==> src/rtl/pipe_pkg.sv <==
// Shared definitions for the pipeline stage registers: state encoding and the
// per-stage payload widths (control/enable bits always occupy the low bits).
package pipe_pkg;

  typedef enum logic [1:0] {
    ST_EMPTY = 2'd0,
    ST_FULL  = 2'd1,
    ST_SKID  = 2'd2
  } pipe_state_e;

  typedef enum logic [1:0] {
    STG_IFID  = 2'd0,
    STG_IDEX  = 2'd1,
    STG_EXMEM = 2'd2,
    STG_MEMWB = 2'd3
  } pipe_stage_e;

  // IF/ID: pc4(32) + inst(32), no enables
  localparam int IFID_W        = 64;
  localparam int IFID_CTRL_W   = 0;
  // ID/EX: wreg, m2reg, wmem + aluc(4), aluimm, shift, jal + 4x32 operands + rn(5)
  localparam int IDEX_W        = 3 + 7 + 128 + 5;
  localparam int IDEX_CTRL_W   = 3;
  // EX/MEM: wreg, m2reg, wmem + alu(32) + b(32) + rn(5)
  localparam int EXMEM_W       = 3 + 32 + 32 + 5;
  localparam int EXMEM_CTRL_W  = 3;
  // MEM/WB: wreg, m2reg + mo(32) + alu(32) + rn(5)
  localparam int MEMWB_W       = 71;
  localparam int MEMWB_CTRL_W  = 2;

  typedef struct packed {
    logic [4:0]  rn;
    logic [31:0] alu;
    logic [31:0] mo;
    logic        m2reg;
    logic        wreg;
  } memwb_t;

  function automatic int stage_data_w(input pipe_stage_e stage);
    case (stage)
      STG_IFID:  return IFID_W;
      STG_IDEX:  return IDEX_W;
      STG_EXMEM: return EXMEM_W;
      default:   return MEMWB_W;
    endcase
  endfunction

  function automatic int stage_ctrl_w(input pipe_stage_e stage);
    case (stage)
      STG_IFID:  return IFID_CTRL_W;
      STG_IDEX:  return IDEX_CTRL_W;
      STG_EXMEM: return EXMEM_CTRL_W;
      default:   return MEMWB_CTRL_W;
    endcase
  endfunction

endpackage

==> src/rtl/pipe_stage_reg_if.sv <==
// Valid/ready/payload link between two pipeline stages. The producer side
// uses the master modport, the consumer side the slave modport.
interface pipe_stage_reg_if #(
  parameter int DATA_W = 71
);

  logic              valid;
  logic              ready;
  logic [DATA_W-1:0] data;

  modport master (output valid, output data, input ready);
  modport slave  (input valid, input data, output ready);

endinterface

==> src/rtl/pipe_stall_counter.sv <==
// Saturating event counter used to measure downstream back-pressure cycles.
module pipe_stall_counter #(
  parameter int CNT_W = 16
) (
  input  logic             clock,
  input  logic             reset,
  input  logic             inc,
  input  logic             clear,
  output logic [CNT_W-1:0] count
);

  // Sticks at all-ones so a long stall never wraps back to a small value
  always_ff @(posedge clock or posedge reset) begin
    if (reset) begin
      count <= '0;
    end else if (clear) begin
      count <= '0;
    end else if (inc && (count != '1)) begin
      count <= count + 1'b1;
    end
  end

endmodule

==> src/rtl/pipe_stage_reg.sv <==
// Pipeline stage register with valid/ready handshake, flush, bubble masking of
// the low enable bits and a stall counter. Define PIPE_SKID_EN for a skid entry.
module pipe_stage_reg
  import pipe_pkg::*;
#(
  parameter int DATA_W = MEMWB_W,
  parameter int CTRL_W = MEMWB_CTRL_W,
  parameter int CNT_W  = 16
) (
  input  logic             clock,
  input  logic             reset,
  input  logic             flush,
  pipe_stage_reg_if.slave  up,
  pipe_stage_reg_if.master dn,
  output logic [CNT_W-1:0] stall_cnt
);

  // Ones in the enable-bit positions; one bit wider so CTRL_W == DATA_W works
  localparam logic [DATA_W:0] CTRL_MASK_X =
    ({{DATA_W{1'b0}}, 1'b1} << CTRL_W) - {{DATA_W{1'b0}}, 1'b1};
  localparam logic [DATA_W-1:0] CTRL_MASK = CTRL_MASK_X[DATA_W-1:0];

  pipe_state_e       r_state;
  pipe_state_e       w_nextState;
  logic [DATA_W-1:0] r_data;
  logic [DATA_W-1:0] w_outData;
  logic              w_inReady;
  logic              w_outValid;
  logic              w_accept;
  logic              w_emit;
  logic              w_loadMain;
  logic              w_stallInc;
`ifdef PIPE_SKID_EN
  logic [DATA_W-1:0] r_skidData;
  logic              w_loadSkid;
  logic              w_skidToMain;
`endif

  assign w_outValid = (r_state != ST_EMPTY);
`ifdef PIPE_SKID_EN
  assign w_inReady  = (r_state != ST_SKID);
`else
  assign w_inReady  = !w_outValid || dn.ready;
`endif
  assign w_accept   = up.valid && w_inReady;
  assign w_emit     = w_outValid && dn.ready;
  assign w_stallInc = w_outValid && !dn.ready && !flush;

  always_comb begin
    w_nextState = r_state;
    w_loadMain  = 1'b0;
`ifdef PIPE_SKID_EN
    w_loadSkid   = 1'b0;
    w_skidToMain = 1'b0;
`endif
    if (flush) begin
      w_nextState = ST_EMPTY;
    end else begin
      case (r_state)
        ST_EMPTY: begin
          if (w_accept) begin
            w_nextState = ST_FULL;
            w_loadMain  = 1'b1;
          end
        end
        ST_FULL: begin
          if (w_emit && w_accept) begin
            w_loadMain = 1'b1;
          end else if (w_emit) begin
            w_nextState = ST_EMPTY;
`ifdef PIPE_SKID_EN
          end else if (w_accept) begin
            w_nextState = ST_SKID;
            w_loadSkid  = 1'b1;
`endif
          end
        end
`ifdef PIPE_SKID_EN
        // Skid entry is always the younger beat, so it refills main in order
        ST_SKID: begin
          if (w_emit) begin
            w_nextState  = ST_FULL;
            w_skidToMain = 1'b1;
          end
        end
`endif
        default: begin
          w_nextState = ST_EMPTY;
        end
      endcase
    end
  end

  always_ff @(posedge clock or posedge reset) begin
    if (reset) begin
      r_state <= ST_EMPTY;
      r_data  <= '0;
`ifdef PIPE_SKID_EN
      r_skidData <= '0;
`endif
    end else begin
      r_state <= w_nextState;
      if (w_loadMain) begin
        r_data <= up.data;
`ifdef PIPE_SKID_EN
      end else if (w_skidToMain) begin
        r_data <= r_skidData;
`endif
      end
`ifdef PIPE_SKID_EN
      if (w_loadSkid) begin
        r_skidData <= up.data;
      end
`endif
    end
  end

  // A bubble must never present an asserted write/select enable downstream
  assign w_outData = w_outValid ? r_data : (r_data & ~CTRL_MASK);

  assign up.ready = w_inReady;
  assign dn.valid = w_outValid;
  assign dn.data  = w_outData;

  pipe_stall_counter #(
    .CNT_W (CNT_W)
  ) u_stallCounter (
    .clock (clock),
    .reset (reset),
    .inc   (w_stallInc),
    .clear (1'b0),
    .count (stall_cnt)
  );

endmodule
==> src/flat_wrapper.sv <==
// flat-port wrapper written by rule: the top's interface ports become plain ports
module pipe_stage_reg_flat import pipe_pkg::*;
#(
  parameter int DATA_W = MEMWB_W,
  parameter int CTRL_W = MEMWB_CTRL_W,
  parameter int CNT_W  = 16
)
  (clock, reset, flush, stall_cnt, up_valid, up_data, up_ready, dn_valid, dn_data, dn_ready);
  pipe_stage_reg_if #(.DATA_W(DATA_W)) up_i ();
  pipe_stage_reg_if #(.DATA_W(DATA_W)) dn_i ();
  input  logic clock;
  input  logic reset;
  input  logic flush;
  output logic [CNT_W-1:0] stall_cnt;
  input wire logic [$bits(up_i.valid)-1:0] up_valid;
  input wire logic [$bits(up_i.data)-1:0] up_data;
  output wire logic [$bits(up_i.ready)-1:0] up_ready;
  output wire logic [$bits(dn_i.valid)-1:0] dn_valid;
  output wire logic [$bits(dn_i.data)-1:0] dn_data;
  input wire logic [$bits(dn_i.ready)-1:0] dn_ready;
  assign up_i.valid = up_valid;
  assign up_i.data = up_data;
  assign up_ready = up_i.ready;
  assign dn_valid = dn_i.valid;
  assign dn_data = dn_i.data;
  assign dn_i.ready = dn_ready;
  pipe_stage_reg #(.DATA_W(DATA_W), .CTRL_W(CTRL_W), .CNT_W(CNT_W)) u_core (.clock(clock), .reset(reset), .flush(flush), .up(up_i), .dn(dn_i), .stall_cnt(stall_cnt));
endmodule
==> config.mk <==
export PLATFORM = asap7
export DESIGN_NAME = pipe_stage_reg_flat
export DESIGN_NICKNAME = d
export VERILOG_FILES = /design/src/rtl/pipe_pkg.sv /design/src/rtl/pipe_stage_reg_if.sv /design/src/rtl/pipe_stall_counter.sv /design/src/rtl/pipe_stage_reg.sv /design/src/flat_wrapper.sv
export SDC_FILE = /design/constraint.sdc
export NUM_CORES = 1
export LEC_CHECK = 0
export BUFFER_PORTS_ARGS = -buffer_cell BUFx4_ASAP7_75t_R
export CORE_ASPECT_RATIO = 1.1
export CORE_UTILIZATION = 47
export CORNER = WC
export CTS_BUF_LIST = BUFx2_ASAP7_75t_R BUFx4_ASAP7_75t_R BUFx8_ASAP7_75t_R
export DETAILED_ROUTE_END_ITERATION = 12
export PLACE_DENSITY = 0.73
export SYNTH_ARGS = -nofsm -noshare
export SYNTH_HDL_FRONTEND = slang
export SYNTH_SLANG_ARGS = --single-unit
==> constraint.sdc <==
# times in ps, capacitances in fF
create_clock -name clock -period 590 [get_ports clock]
set_input_delay 59 -clock clock [delete_from_list [all_inputs] [get_ports clock]]
set_output_delay 59 -clock clock [all_outputs]
set_load 1 [all_outputs]
==> run_results.csv, run 1 <==
group,metric,value,unit
die,dieArea,184.0,µm²
sta,hold_violations,0,
min_path,min_from,"up_data[44]",
die,fp.dieH,14.13,µm
layout,post-route-cell-area,84.65,µm²
power,leakage,814.8,nW
cts,cts_buffer_depth,2,
sta,fin_crit_sh,0.7172,
routing,dr_wl_m4,148,µm
routing,drt_wl_total,1.213,mm
power,power.total,407.4,µW
setup_path,critPathCaptureType,"flip-flop",
cts,cts_tree,"built",
routing,wl_m3,546,µm
cts,cts.sinks,88,
power,power_density,4813,mW/mm²
die,die_w,13.02,µm
routing,route.detailed.drc,0,
layout,nNetsFinal,758,
setup_path,slowest_delay,123,ps
grt,grt-ovfl-total,0,
sta,clock_skew,5.445,ps
sta,rsz0062_at_grt,"false",
synth,synth.top_cells.by_count,"INVx1, DFFASRHQNx1, BUFx2",
placed_design,post_dp_cell_area,80.34,µm²
routing,vias_per_cell,5.593,
cts,ctsResizeCount,0,
synth,synth_area_leader_cell,"DFFASRHQNx1",
cts,root_buffer,"BUFx4",
die,core_area,130.2,µm²
grt,grt_pass1_vias,3964,
synth,synth.top_cell.area_share,0.5310,
routing,ant_nets,0,
synth,ys_dominant_reg_cell,"DFFASRHQNx1",
routing,wl_per_cell,1.567,µm
placed_design,finalWeightedCongestion,0.5524,
synth,synthCells,461,
sta,layout_setup_ws,166.9,ps
synth,syn_avg_cell_area,0.1363,µm²
routing,drtPass1Iterations,2,
sta,fmax,2363,MHz
grt,grt_util_all_layers,0.07882,
setup_path,cp-startpoint,"u_core.r_state[0]",
placed_design,portBuffers,164,
sta,drv_slew,0,
sta,worst_pin_slew,239.4,ps
layout,area_growth,34.74,%
setup_path,start_kind,"flip-flop",
setup_path,cp_data_required_time,656,ps
synth,synth_cell_types,20,
synth,syn_area,62.83,µm²
cts,cts-buffers-inserted,9,
setup_path,rr_startpoint,"u_core.r_state[0]",
synth,synth_seq_area_share,0.5310,
sta,finalCriticalPeriod,423.1,ps
synth,synthArstFlopShare,1.000,
die,start_util,0.4824,
synth,yosys_warnings,1,
die,num_rows,44,
setup_path,path_max_fanout,33,
routing,vias,4329,
sta,finalSetupViolCount,0,
layout,diodes,0,
cts,hold_buffers,1,
cts,cts_setup_buffers,0,
power,peakVddDrop,2317,µV
min_path,min_path_type,"in2reg",
cts,clock_latency,92,ps
sta,finalSetupTns,0,ps
routing,drtIter0Drc,93,
cts,path_clk_slew,37,ps
setup_path,crit_slowest_cell,"DFFASRHQNx1",
cts,htree_levels,3,
run,cap_violations,0,
grt,grt_start_max_net_pins,68,
layout,drive_gt1_frac,0.4534,
setup_path,cp_cell_sequence,"NOR2x1, OR3x1, BUFx3, NAND2x1, OA21x2",
setup_path,path_class,"reg2reg",
routing,m2_length,434,µm
placed_design,pre_cts_slack,172.9,ps
placed_design,dp_hpwl,915.2,µm
setup_path,worstPathArrival,490,ps
grt,grt_first_pass_wirelength,1.855,mm
synth,synth.most_common_cell,"INVx1",
sta,max_slew_margin,0.2518,
die,ios,165,
synth,synth_seq_cells,88,
status,status,"finished, final reports clean",
synth,ys_top_cells_by_area,"DFFASRHQNx1, OA21x2, NAND2x1",
per-stage QoR:
stage / util / std cells / hold slack (ps)
floorplan: - / 548 / 51.52
global placement: 0.6169 / 721 / 87.62
detailed placement: 0.6169 / 721 / 88.04
CTS: 0.6293 / 737 / 2.436
global route: 0.6500 / 774 / 0.04821
finish: 0.6500 / 774 / 7.487
final cells by class:
type                       instances  area [µm²]
clock buffer                      12       1.341
clock inverter                     3      0.2041
fill                             674       45.58
inverter                          91       4.024
multi-input combinational        196       19.22
sequential                        88       33.36
tap                               88       2.566
tie                               88       3.849
timing repair buffer             208       20.09
power breakdown:
group	internal, mW	total, mW	switching, mW
logic	0.0913	0.145	0.0532
clock network	0.0331	0.0764	0.0432
registers	0.162	0.186	0.0240
final timing paths:
path / depth (start not counted) / endpoint / slack [ps]
setup / recovery: 5 / u_core.r_data[70] / 167
hold / removal: 2 / u_core.r_data[44] / 7
setup reg to reg: 5 / u_core.r_data[70] / 167
hold reg to reg: 1 / u_core.u_stallCounter.count[4] / 90
max in group asynchronous: 3 / u_core.r_data[23] / 407
min in group asynchronous: 2 / u_core.r_data[54] / 25
registers in the layout, summed over array words and instances (netlist names):
signal,cells
u_core.u_stallCounter.count,16
u_core.r_data,71
u_core.r_state,1
cell families (layout without fill, tap and decap cells):
family | count (synthesis) | count (layout) | share of synthesized area
compound gates | 77 | 77 | 0.1256
flops | 88 | 88 | 0.5310
simple gates | 110 | 110 | 0.1569
xor+xnor | 9 | 9 | 0.02344
buf+inv | 176 | 314 | 0.1625
other cells | 1 | 88 | 0.0006962
worst max-delay path, delay by kind of cell (launching register included):
family | cells | cell delay (ps)
and+or+nand+nor | 3 | 146
AOI/OAI and AO/OA | 1 | 37
buffers and inverters | 1 | 79
DFF | 1 | 123
layout by cell type, fill, tap and decap left out, types with 3 or more instances in the layout:
master       count
XNOR2x2          7
OR3x1            8
OR5x1            3
TIEHIx1         88
NAND2x1         76
OA21x2          75
BUFx2           41
BUFx4          173
OR4x1            4
INVx1           90
NOR2x1           8
DFFASRHQNx1     88
OR2x2            3
metal layers:
layer  GRT usage  up-vias  part of all wire
M1             -     1673                 -
M2        0.1759     2253              0.36
M3        0.1356      310              0.45
M4       0.03709       93              0.12
M5       0.04582        0             0.069
M6             0        0                 0
M7             0        -                 0
Note: power is estimated with default switching activity, not from simulation.
==> inputs of run 2 (changes only) <==
--- a/config.mk
+++ b/config.mk
@@ -5,13 +5,14 @@
 export SDC_FILE = /design/constraint.sdc
 export NUM_CORES = 1
 export LEC_CHECK = 0
+export ABC_AREA = 1
 export BUFFER_PORTS_ARGS = -buffer_cell BUFx4_ASAP7_75t_R
 export CORE_ASPECT_RATIO = 1.1
 export CORE_UTILIZATION = 47
 export CORNER = WC
 export CTS_BUF_LIST = BUFx2_ASAP7_75t_R BUFx4_ASAP7_75t_R BUFx8_ASAP7_75t_R
 export DETAILED_ROUTE_END_ITERATION = 12
-export PLACE_DENSITY = 0.73
+export PLACE_DENSITY = 0.72
 export SYNTH_ARGS = -nofsm -noshare
 export SYNTH_HDL_FRONTEND = slang
 export SYNTH_SLANG_ARGS = --single-unit
==> constraint.sdc (replaced) <==
# times in ps, capacitances in fF
create_clock -name clock -period 390 [get_ports clock]
set_input_delay 39 -clock clock [delete_from_list [all_inputs] [get_ports clock]]
set_output_delay 39 -clock clock [all_outputs]
set_load 1 [all_outputs]
==> run 2 against run 1 <==
Effect of this change:
- sequential share of layout area decreased by 4.6 points
- design area increased by 13%
- non-clock buffer count increased by 99
- synthesized cell count up 8.0%
==> run_results.csv, run 2 <==
group,metric,value,unit
cts,cts_tree,"built",
synth,ys_dominant_reg_cell,"DFFASRHQNx1",
layout,mostFrequentLayoutCell,"BUFx4",
cts,path_clk_slew,41,ps
sta,fin_crit_sh,0.9759,
grt,grt_start_max_net_pins,47,
cts,clock_latency,96,ps
setup_path,critPathCaptureType,"flip-flop",
layout,fillers,649,
layout,largest_reg_flops,71,
placed_design,dp.cells,784,
sta,clock_skew,7.049,ps
sta,finalSetupTns,0,ps
grt,grt_pass1_vias,4927,
sta,max_slew_margin,0.4884,
grt,grt-ovfl-total,0,
setup_path,worstPathArrival,447,ps
setup_path,slowest_delay,105,ps
layout,final_cells,913,
cts,cts_buffer_depth,2,
routing,wl_per_cell,1.567,µm
cts,root_buffer,"BUFx4",
sta,hold_violations,0,
synth,synth_cell_types,22,
power,swShare,0.3252,
power,sequentialPowerShare,0.409,
routing,ant_nets,0,
layout,seqCellArea,33.36,µm²
setup_path,path_class,"reg2reg",
placed_design,portBuffers,164,
setup_path,rr_endpoint,"u_core.r_data[44]",
sta,fmax,2627,MHz
setup_path,rr_startpoint,"u_core.r_state[0]",
synth,synthArstFlopShare,1.000,
synth,synth.top_cells.by_count,"NOR2x1, DFFASRHQNx1, INVx1",
synth,synth_seq_cells,88,
setup_path,crit_slowest_cell,"DFFASRHQNx1",
cts,htree_levels,3,
layout,largest_register,"u_core.r_data",
setup_path,r2r_slack,9,ps
die,fp.dieH,14.46,µm
routing,route.detailed.drc,0,
layout,diodes,0,
routing,drt_wl_total,1.431,mm
min_path,min_path_type,"in2reg",
routing,vias_per_cell,5.404,
die,die_w,13.33,µm
sta,finalCriticalPeriod,380.6,ps
setup_path,start_kind,"flip-flop",
routing,drtPass1Iterations,4,
power,p_int,407.6,µW
power,pwr-share-comb,0.388,
die,num_rows,45,
routing,m2_length,491,µm
layout,area_growth,44.36,%
min_path,min_from,"up_data[26]",
synth,synth.top_cell.area_share,0.5030,
cts,cts.sinks,88,
status,status,"finished, final reports clean",
synth,synth_area_leader_cell,"DFFASRHQNx1",
sta,finalSetupViolCount,0,
cts,cts-buffers-inserted,9,
routing,dr_wl_m4,125,µm
placed_design,finalWeightedCongestion,0.5448,
power,peakVddDrop,3671,µV
setup_path,reg2regPathDepth,6,
setup_path,path_max_fanout,21,
routing,vias,4934,
layout,nNetsFinal,894,
setup_path,path_depth,6,
layout,top_regs,"u_core.r_data: 71 flops, u_core.u_stallCounter.count: 16 flops, u_core.r_state: 1 flops",
sta,rsz0062_at_grt,"false",
min_path,min_to,"u_core.r_data[26]",
setup_path,cp_cell_sequence,"NOR2x2, INVx2, AND3x1, BUFx6f, BUFx3, AO21x1",
routing,wl_m3,709,µm
setup_path,path_delay_family,"buffers and inverters",
synth,synth.most_common_cell,"NOR2x1",
sta,worst_pin_slew,163.7,ps
run,cap_violations,0,
routing,routed.top_layer,"M5",
synth,ys_top_cells_by_area,"DFFASRHQNx1, NOR2x1, AO21x1",
min_path,hold_depth,3,
placed_design,dp_hpwl,1.040,mm
layout,drive_gt1_frac,0.4265,
power,p_switching,196.9,µW
power,leakage,1019,nW
synth,synthCells,498,
die,core_area,137.1,µm²
placed_design,post_dp_cell_area,85.75,µm²
routing,drtIter0Drc,95,
setup_path,critPathBufInv,3,
synth,yosys_warnings,1,
layout,final_cell_mix,"BUFx4, BUFx2, NOR2x1, DFFASRHQNx1, TIEHIx1",
sta,drv_slew,0,
die,ios,165,
layout,multi_input_area,22.19,µm²
grt,grt_util_all_layers,0.09185,
die,dieArea,192.7,µm²
grt,grt_first_pass_wirelength,2.275,mm
setup_path,cp_data_required_time,457,ps
power,power.total,605.5,µW
synth,syn_avg_cell_area,0.1332,µm²
power,power_density,6324,mW/mm²
synth,synth_seq_area_share,0.5030,
synth,syn_area,66.32,µm²
die,start_util,0.4837,
power,power_frac_clock,0.203,
layout,post-route-cell-area,95.75,µm²
run 2: changes by cell type after synthesis, sizes merged, moves of 9 or more:
cell / delta
OA21: -74
XOR2: +11
NAND2: -49
XNOR2: -9
AO21: +74
NOR2: +88
run 2: cell type report:
cell class / instances / area share
Multi-Input combinational cell: 232 / 0.2318
Tie cell: 88 / 0.04020
Inverter: 92 / 0.04355
Sequential cell: 88 / 0.3484
Clock buffer: 12 / 0.01401
Tap cell: 90 / 0.02741
Clock inverter: 4 / 0.003502
Timing Repair Buffer: 307 / 0.2912
run 2: worst register-to-register path, stage delays in order, from the launching register on:
cell         delay [ps]
DFFASRHQNx1         105
NOR2x2               32
INVx2                16
AND3x1               49
BUFx6f               48
BUFx3                62
AO21x1               40
run 2: worst max-delay path by stage:
stage | from | endpoint | slack (ps)
floorplan | u_core.u_stallCounter.count[6] | u_core.u_stallCounter.count[10] | 3
global placement | u_core.u_stallCounter.count[13] | u_core.u_stallCounter.count[13] | 22
detailed placement | u_core.u_stallCounter.count[4] | u_core.u_stallCounter.count[14] | 16
CTS | u_core.u_stallCounter.count[4] | u_core.u_stallCounter.count[13] | 9
global route | u_core.r_state[0] | u_core.r_data[37] | 0.9
finish | u_core.r_state[0] | u_core.r_data[44] | 9
run 2: what timing repair did:
item,4_1_cts,5_1_grt
gates resized for setup,0,0
hold buffers,74,36
endpoints found under the setup margin,0,4
hold endpoints to repair,116,36
setup buffers,0,3
run 2: cell families after synthesis:
group	synth area share
flip-flops	0.5030
buffers and inverters	0.1618
AND/OR/NAND/NOR	0.1913
other	0.0006595
XOR/XNOR	0.02660
AO/OA/AOI/OAI	0.1167
run 2: power by group through the flow:
stage / Sequential [mW] / Combinational [mW] / Clock, mW
global placement: 0.251 / 0.217 / 0
CTS: 0.247 / 0.231 / 0.125
finish: 0.247 / 0.235 / 0.123
global route: 0.250 / 0.248 / 0.132
detailed placement: 0.252 / 0.219 / 0
floorplan: 0.252 / 0.144 / 0
run 2: metal layers:
metal,track usage,up-vias
M4,0.02718,107
M1,-,1966
M6,0,0
M2,0.1930,2545
M5,0.04955,0
M7,0,-
M3,0.1832,316
run 2: through the flow:
stage | hold slack, ps | worst slack [ps] | util
6_report | 6.235 | 9.392 | 0.6982
3_3_place_gp | 87.21 | 21.95 | 0.6253
3_5_place_dp | 87.52 | 15.77 | 0.6253
2_1_floorplan | 49.59 | 3.342 | -
5_1_grt | -0.3038 | 0.8591 | 0.6982
4_1_cts | 1.622 | 9.346 | 0.6769
==> inputs of run 3 (changes only) <==
--- a/config.mk
+++ b/config.mk
@@ -12,7 +12,9 @@
 export CORNER = WC
 export CTS_BUF_LIST = BUFx2_ASAP7_75t_R BUFx4_ASAP7_75t_R BUFx8_ASAP7_75t_R
 export DETAILED_ROUTE_END_ITERATION = 12
-export PLACE_DENSITY = 0.72
+export PLACE_DENSITY = 0.7
 export SYNTH_ARGS = -nofsm -noshare
 export SYNTH_HDL_FRONTEND = slang
+export SYNTH_HIERARCHICAL = 1
+export SYNTH_MINIMUM_KEEP_SIZE = 0
 export SYNTH_SLANG_ARGS = --single-unit
==> run 3 against run 2 <==
Effect of this change:
- clock power about the same
- critical path type unchanged
- first-iteration DRC count rose by 24%
- critical endpoint is now u_core/u_stallCounter/count[13]
- global-route usage grew 0.60 points
- synthesized cell count rose by 22%
- critical path depth grew 2
==> run_results.csv, run 3 <==
group,metric,value,unit
status,status,"finished, final reports clean",
sta,rsz0062_at_grt,"true",
setup_path,rr_endpoint,"u_core/u_stallCounter/count[13]",
synth,yosys_warnings,34,
synth,synthArstFlopShare,1.000,
die,core_area,160.7,µm²
layout,mostFrequentLayoutCell,"BUFx4",
synth,synth_compound_area_frac,0.2667,
cts,path_clk_slew,43,ps
sta,clock_skew,6.575,ps
power,leakage,1173,nW
sta,hold_slack,4.837,ps
placed_design,finalWeightedCongestion,0.5447,
cts,cts.sinks,88,
routing,dr_wl_m4,162,µm
cts,clock_latency,95,ps
grt,grt-ovfl-total,0,
grt,grt_util_all_layers,0.09785,
routing,drtPass1Iterations,4,
synth,synthXorXnorAreaFrac,0.004171,
sta,finalCriticalPeriod,378.7,ps
layout,top_regs,"u_core/r_data: 71 flops, u_core/u_stallCounter/count: 16 flops, u_core/r_state: 1 flops",
layout,fin_util,0.6773,
synth,ys_top_cells_by_area,"DFFASRHQNx1, OAI21x1, INVx1",
min_path,min_path_type,"in2reg",
synth,synth_seq_area_share,0.4337,
sta,fmax,2641,MHz
sta,hold_violations,0,
routing,wl_m3,878,µm
routing,drt_wl_total,1.701,mm
routing,drtIter0Drc,118,
synth,syn_avg_cell_area,0.1263,µm²
min_path,hold_depth,4,
setup_path,path_class,"reg2reg",
synth,synth_area_leader_cell,"DFFASRHQNx1",
synth,synth_comb_area_leader,"compound AO/OA/AOI/OAI gates",
sta,layout_setup_ws,11.33,ps
routing,route.detailed.drc,0,
min_path,min_from,"up_data[19]",
grt,grt_start_max_net_pins,54,
cts,root_buffer,"BUFx4",
synth,synth.most_common_cell,"INVx1",
setup_path,reg2regPathDepth,8,
synth,synth_cell_types,24,
die,ios,165,
synth,synth.top_cells.by_count,"INVx1, OAI21x1, DFFASRHQNx1",
layout,diodes,0,
placed_design,pre_cts_slack,9.308,ps
die,start_util,0.4785,
grt,grt_pass1_vias,6002,
synth,synthAdderAreaFrac,0,
synth,synthSimpleGateAreaFrac,0.09630,
layout,largest_reg_flops,71,
sta,finalSetupViolCount,0,
cts,cts_buffer_depth,2,
layout,largest_register,"u_core/r_data",
routing,routed.top_layer,"M5",
die,dieArea,218.8,µm²
setup_path,critPathCaptureType,"flip-flop",
cts,cts-buffers-inserted,9,
sta,drv_slew,0,
die,fp.dieH,15.42,µm
setup_path,cp_data_required_time,456,ps
layout,final_cell_mix,"BUFx4, BUFx2, INVx1, OAI21x1",
synth,synth_seq_cells,88,
power,power_density,4762,mW/mm²
synth,ys_dominant_reg_cell,"DFFASRHQNx1",
routing,wl_per_cell,1.599,µm
synth,synthCells,609,
routing,ant_nets,0,
routing,m2_length,568,µm
setup_path,start_kind,"flip-flop",
power,power.total,518.5,µW
sta,fin_crit_sh,0.9709,
placed_design,dp_hpwl,1.247,mm
layout,area_growth,41.56,%
setup_path,rr_startpoint,"u_core/u_stallCounter/count[1]",
setup_path,worstPathArrival,445,ps
die,num_rows,49,
cts,htree_levels,3,
setup_path,path_max_fanout,5,
grt,grt_first_pass_wirelength,2.770,mm
synth,syn_area,76.91,µm²
die,die_w,14.20,µm
synth,synth.top_cell.area_share,0.4337,
setup_path,r2r_slack,11,ps
sta,max_slew_margin,0.3118,
routing,vias_per_cell,5.576,
setup_path,cp-startpoint,"u_core/u_stallCounter/count[1]",
cts,cts_tree,"built",
run,cap_violations,0,
sta,worst_pin_slew,220.2,ps
placed_design,portBuffers,164,
min_path,min_to,"u_core/r_data[19]",
routing,vias,5933,
layout,nNetsFinal,1037,
power,peakVddDrop,1800,µV
layout,drive_gt1_frac,0.4151,
run 3: cell count changes after synthesis, sizes merged, moves of 3 or more:
cell and delta:
NAND2 +8, AOI21 +5, NOR3 -4, XOR2 -9, BUF +10, OR3 +3, AO21 -68, INV +79
OAI21 +152, NOR2 -68
run 3: cell families after synthesis:
family	count (synthesis)
buffers and inverters	266
AO/OA/AOI/OAI	176
flip-flops	88
AND/OR/NAND/NOR	74
other	3
XOR/XNOR	2
run 3: repair_timing:
| action | in CTS | in global routing |
|---|---|---|
| setup buffers | 0 | 11 |
| setup endpoints to repair | 0 | 29 |
| endpoints found under the hold margin | 100 | 19 |
| hold buffers | 119 | 19 |
| resized for setup | 0 | 5 |
run 3: worst max path at each step:
stage | depth (start not counted) | to
after floorplan | 7 | u_core/u_stallCounter/count[0]
after global placement | 8 | u_core/u_stallCounter/count[12]
after detailed placement | 8 | u_core/u_stallCounter/count[14]
after CTS | 8 | u_core/u_stallCounter/count[14]
after global routing | 8 | u_core/u_stallCounter/count[14]
final | 8 | u_core/u_stallCounter/count[13]
run 3: layout make-up:
cell class / count / area, µm²
Fill cell: 841 / 51.88
Sequential cell: 88 / 33.36
Timing Repair Buffer: 350 / 31.10
Multi-Input combinational cell: 252 / 28.42
Inverter: 171 / 7.625
Tie cell: 89 / 3.893
Tap cell: 98 / 2.858
Clock buffer: 10 / 1.094
Clock inverter: 6 / 0.5249
run 3: worst max-delay path, stage by stage (launching register included):
cell and delay (ps):
DFFASRHQNx1 120, NOR2x2 33, NAND2x2 25, NOR2x2 25, NAND2x2 18, AOI21x1 45
BUFx6f 51, NAND2x2 17, OAI21x1 12
run 3: per-stage QoR:
step           std cells  cell area [µm²]  setup TNS [ps]
6_report            1064            108.9               0
5_1_grt             1064            108.9          -5.482
4_1_cts             1032            106.4               0
3_5_place_dp         897            96.07               0
3_3_place_gp         897            96.07               0
2_1_floorplan        695            80.99          -33.08
run 3: report_power, final:
part | switching [mW] | leakage [nW] | internal (mW)
registers | 0.00847 | 195 | 0.192
clock network | 0.0757 | 26.6 | 0.0457
logic | 0.0966 | 951 | 0.0985
total | 0.181 | 1170 | 0.337
run 3: metal layers:
metal | global-route usage | vias up
M2 | 0.2036 | 3137
M4 | 0.03380 | 106
M6 | 0 | 0
M5 | 0.04013 | 0
M7 | 0 | -
M3 | 0.2018 | 330
M1 | - | 2360
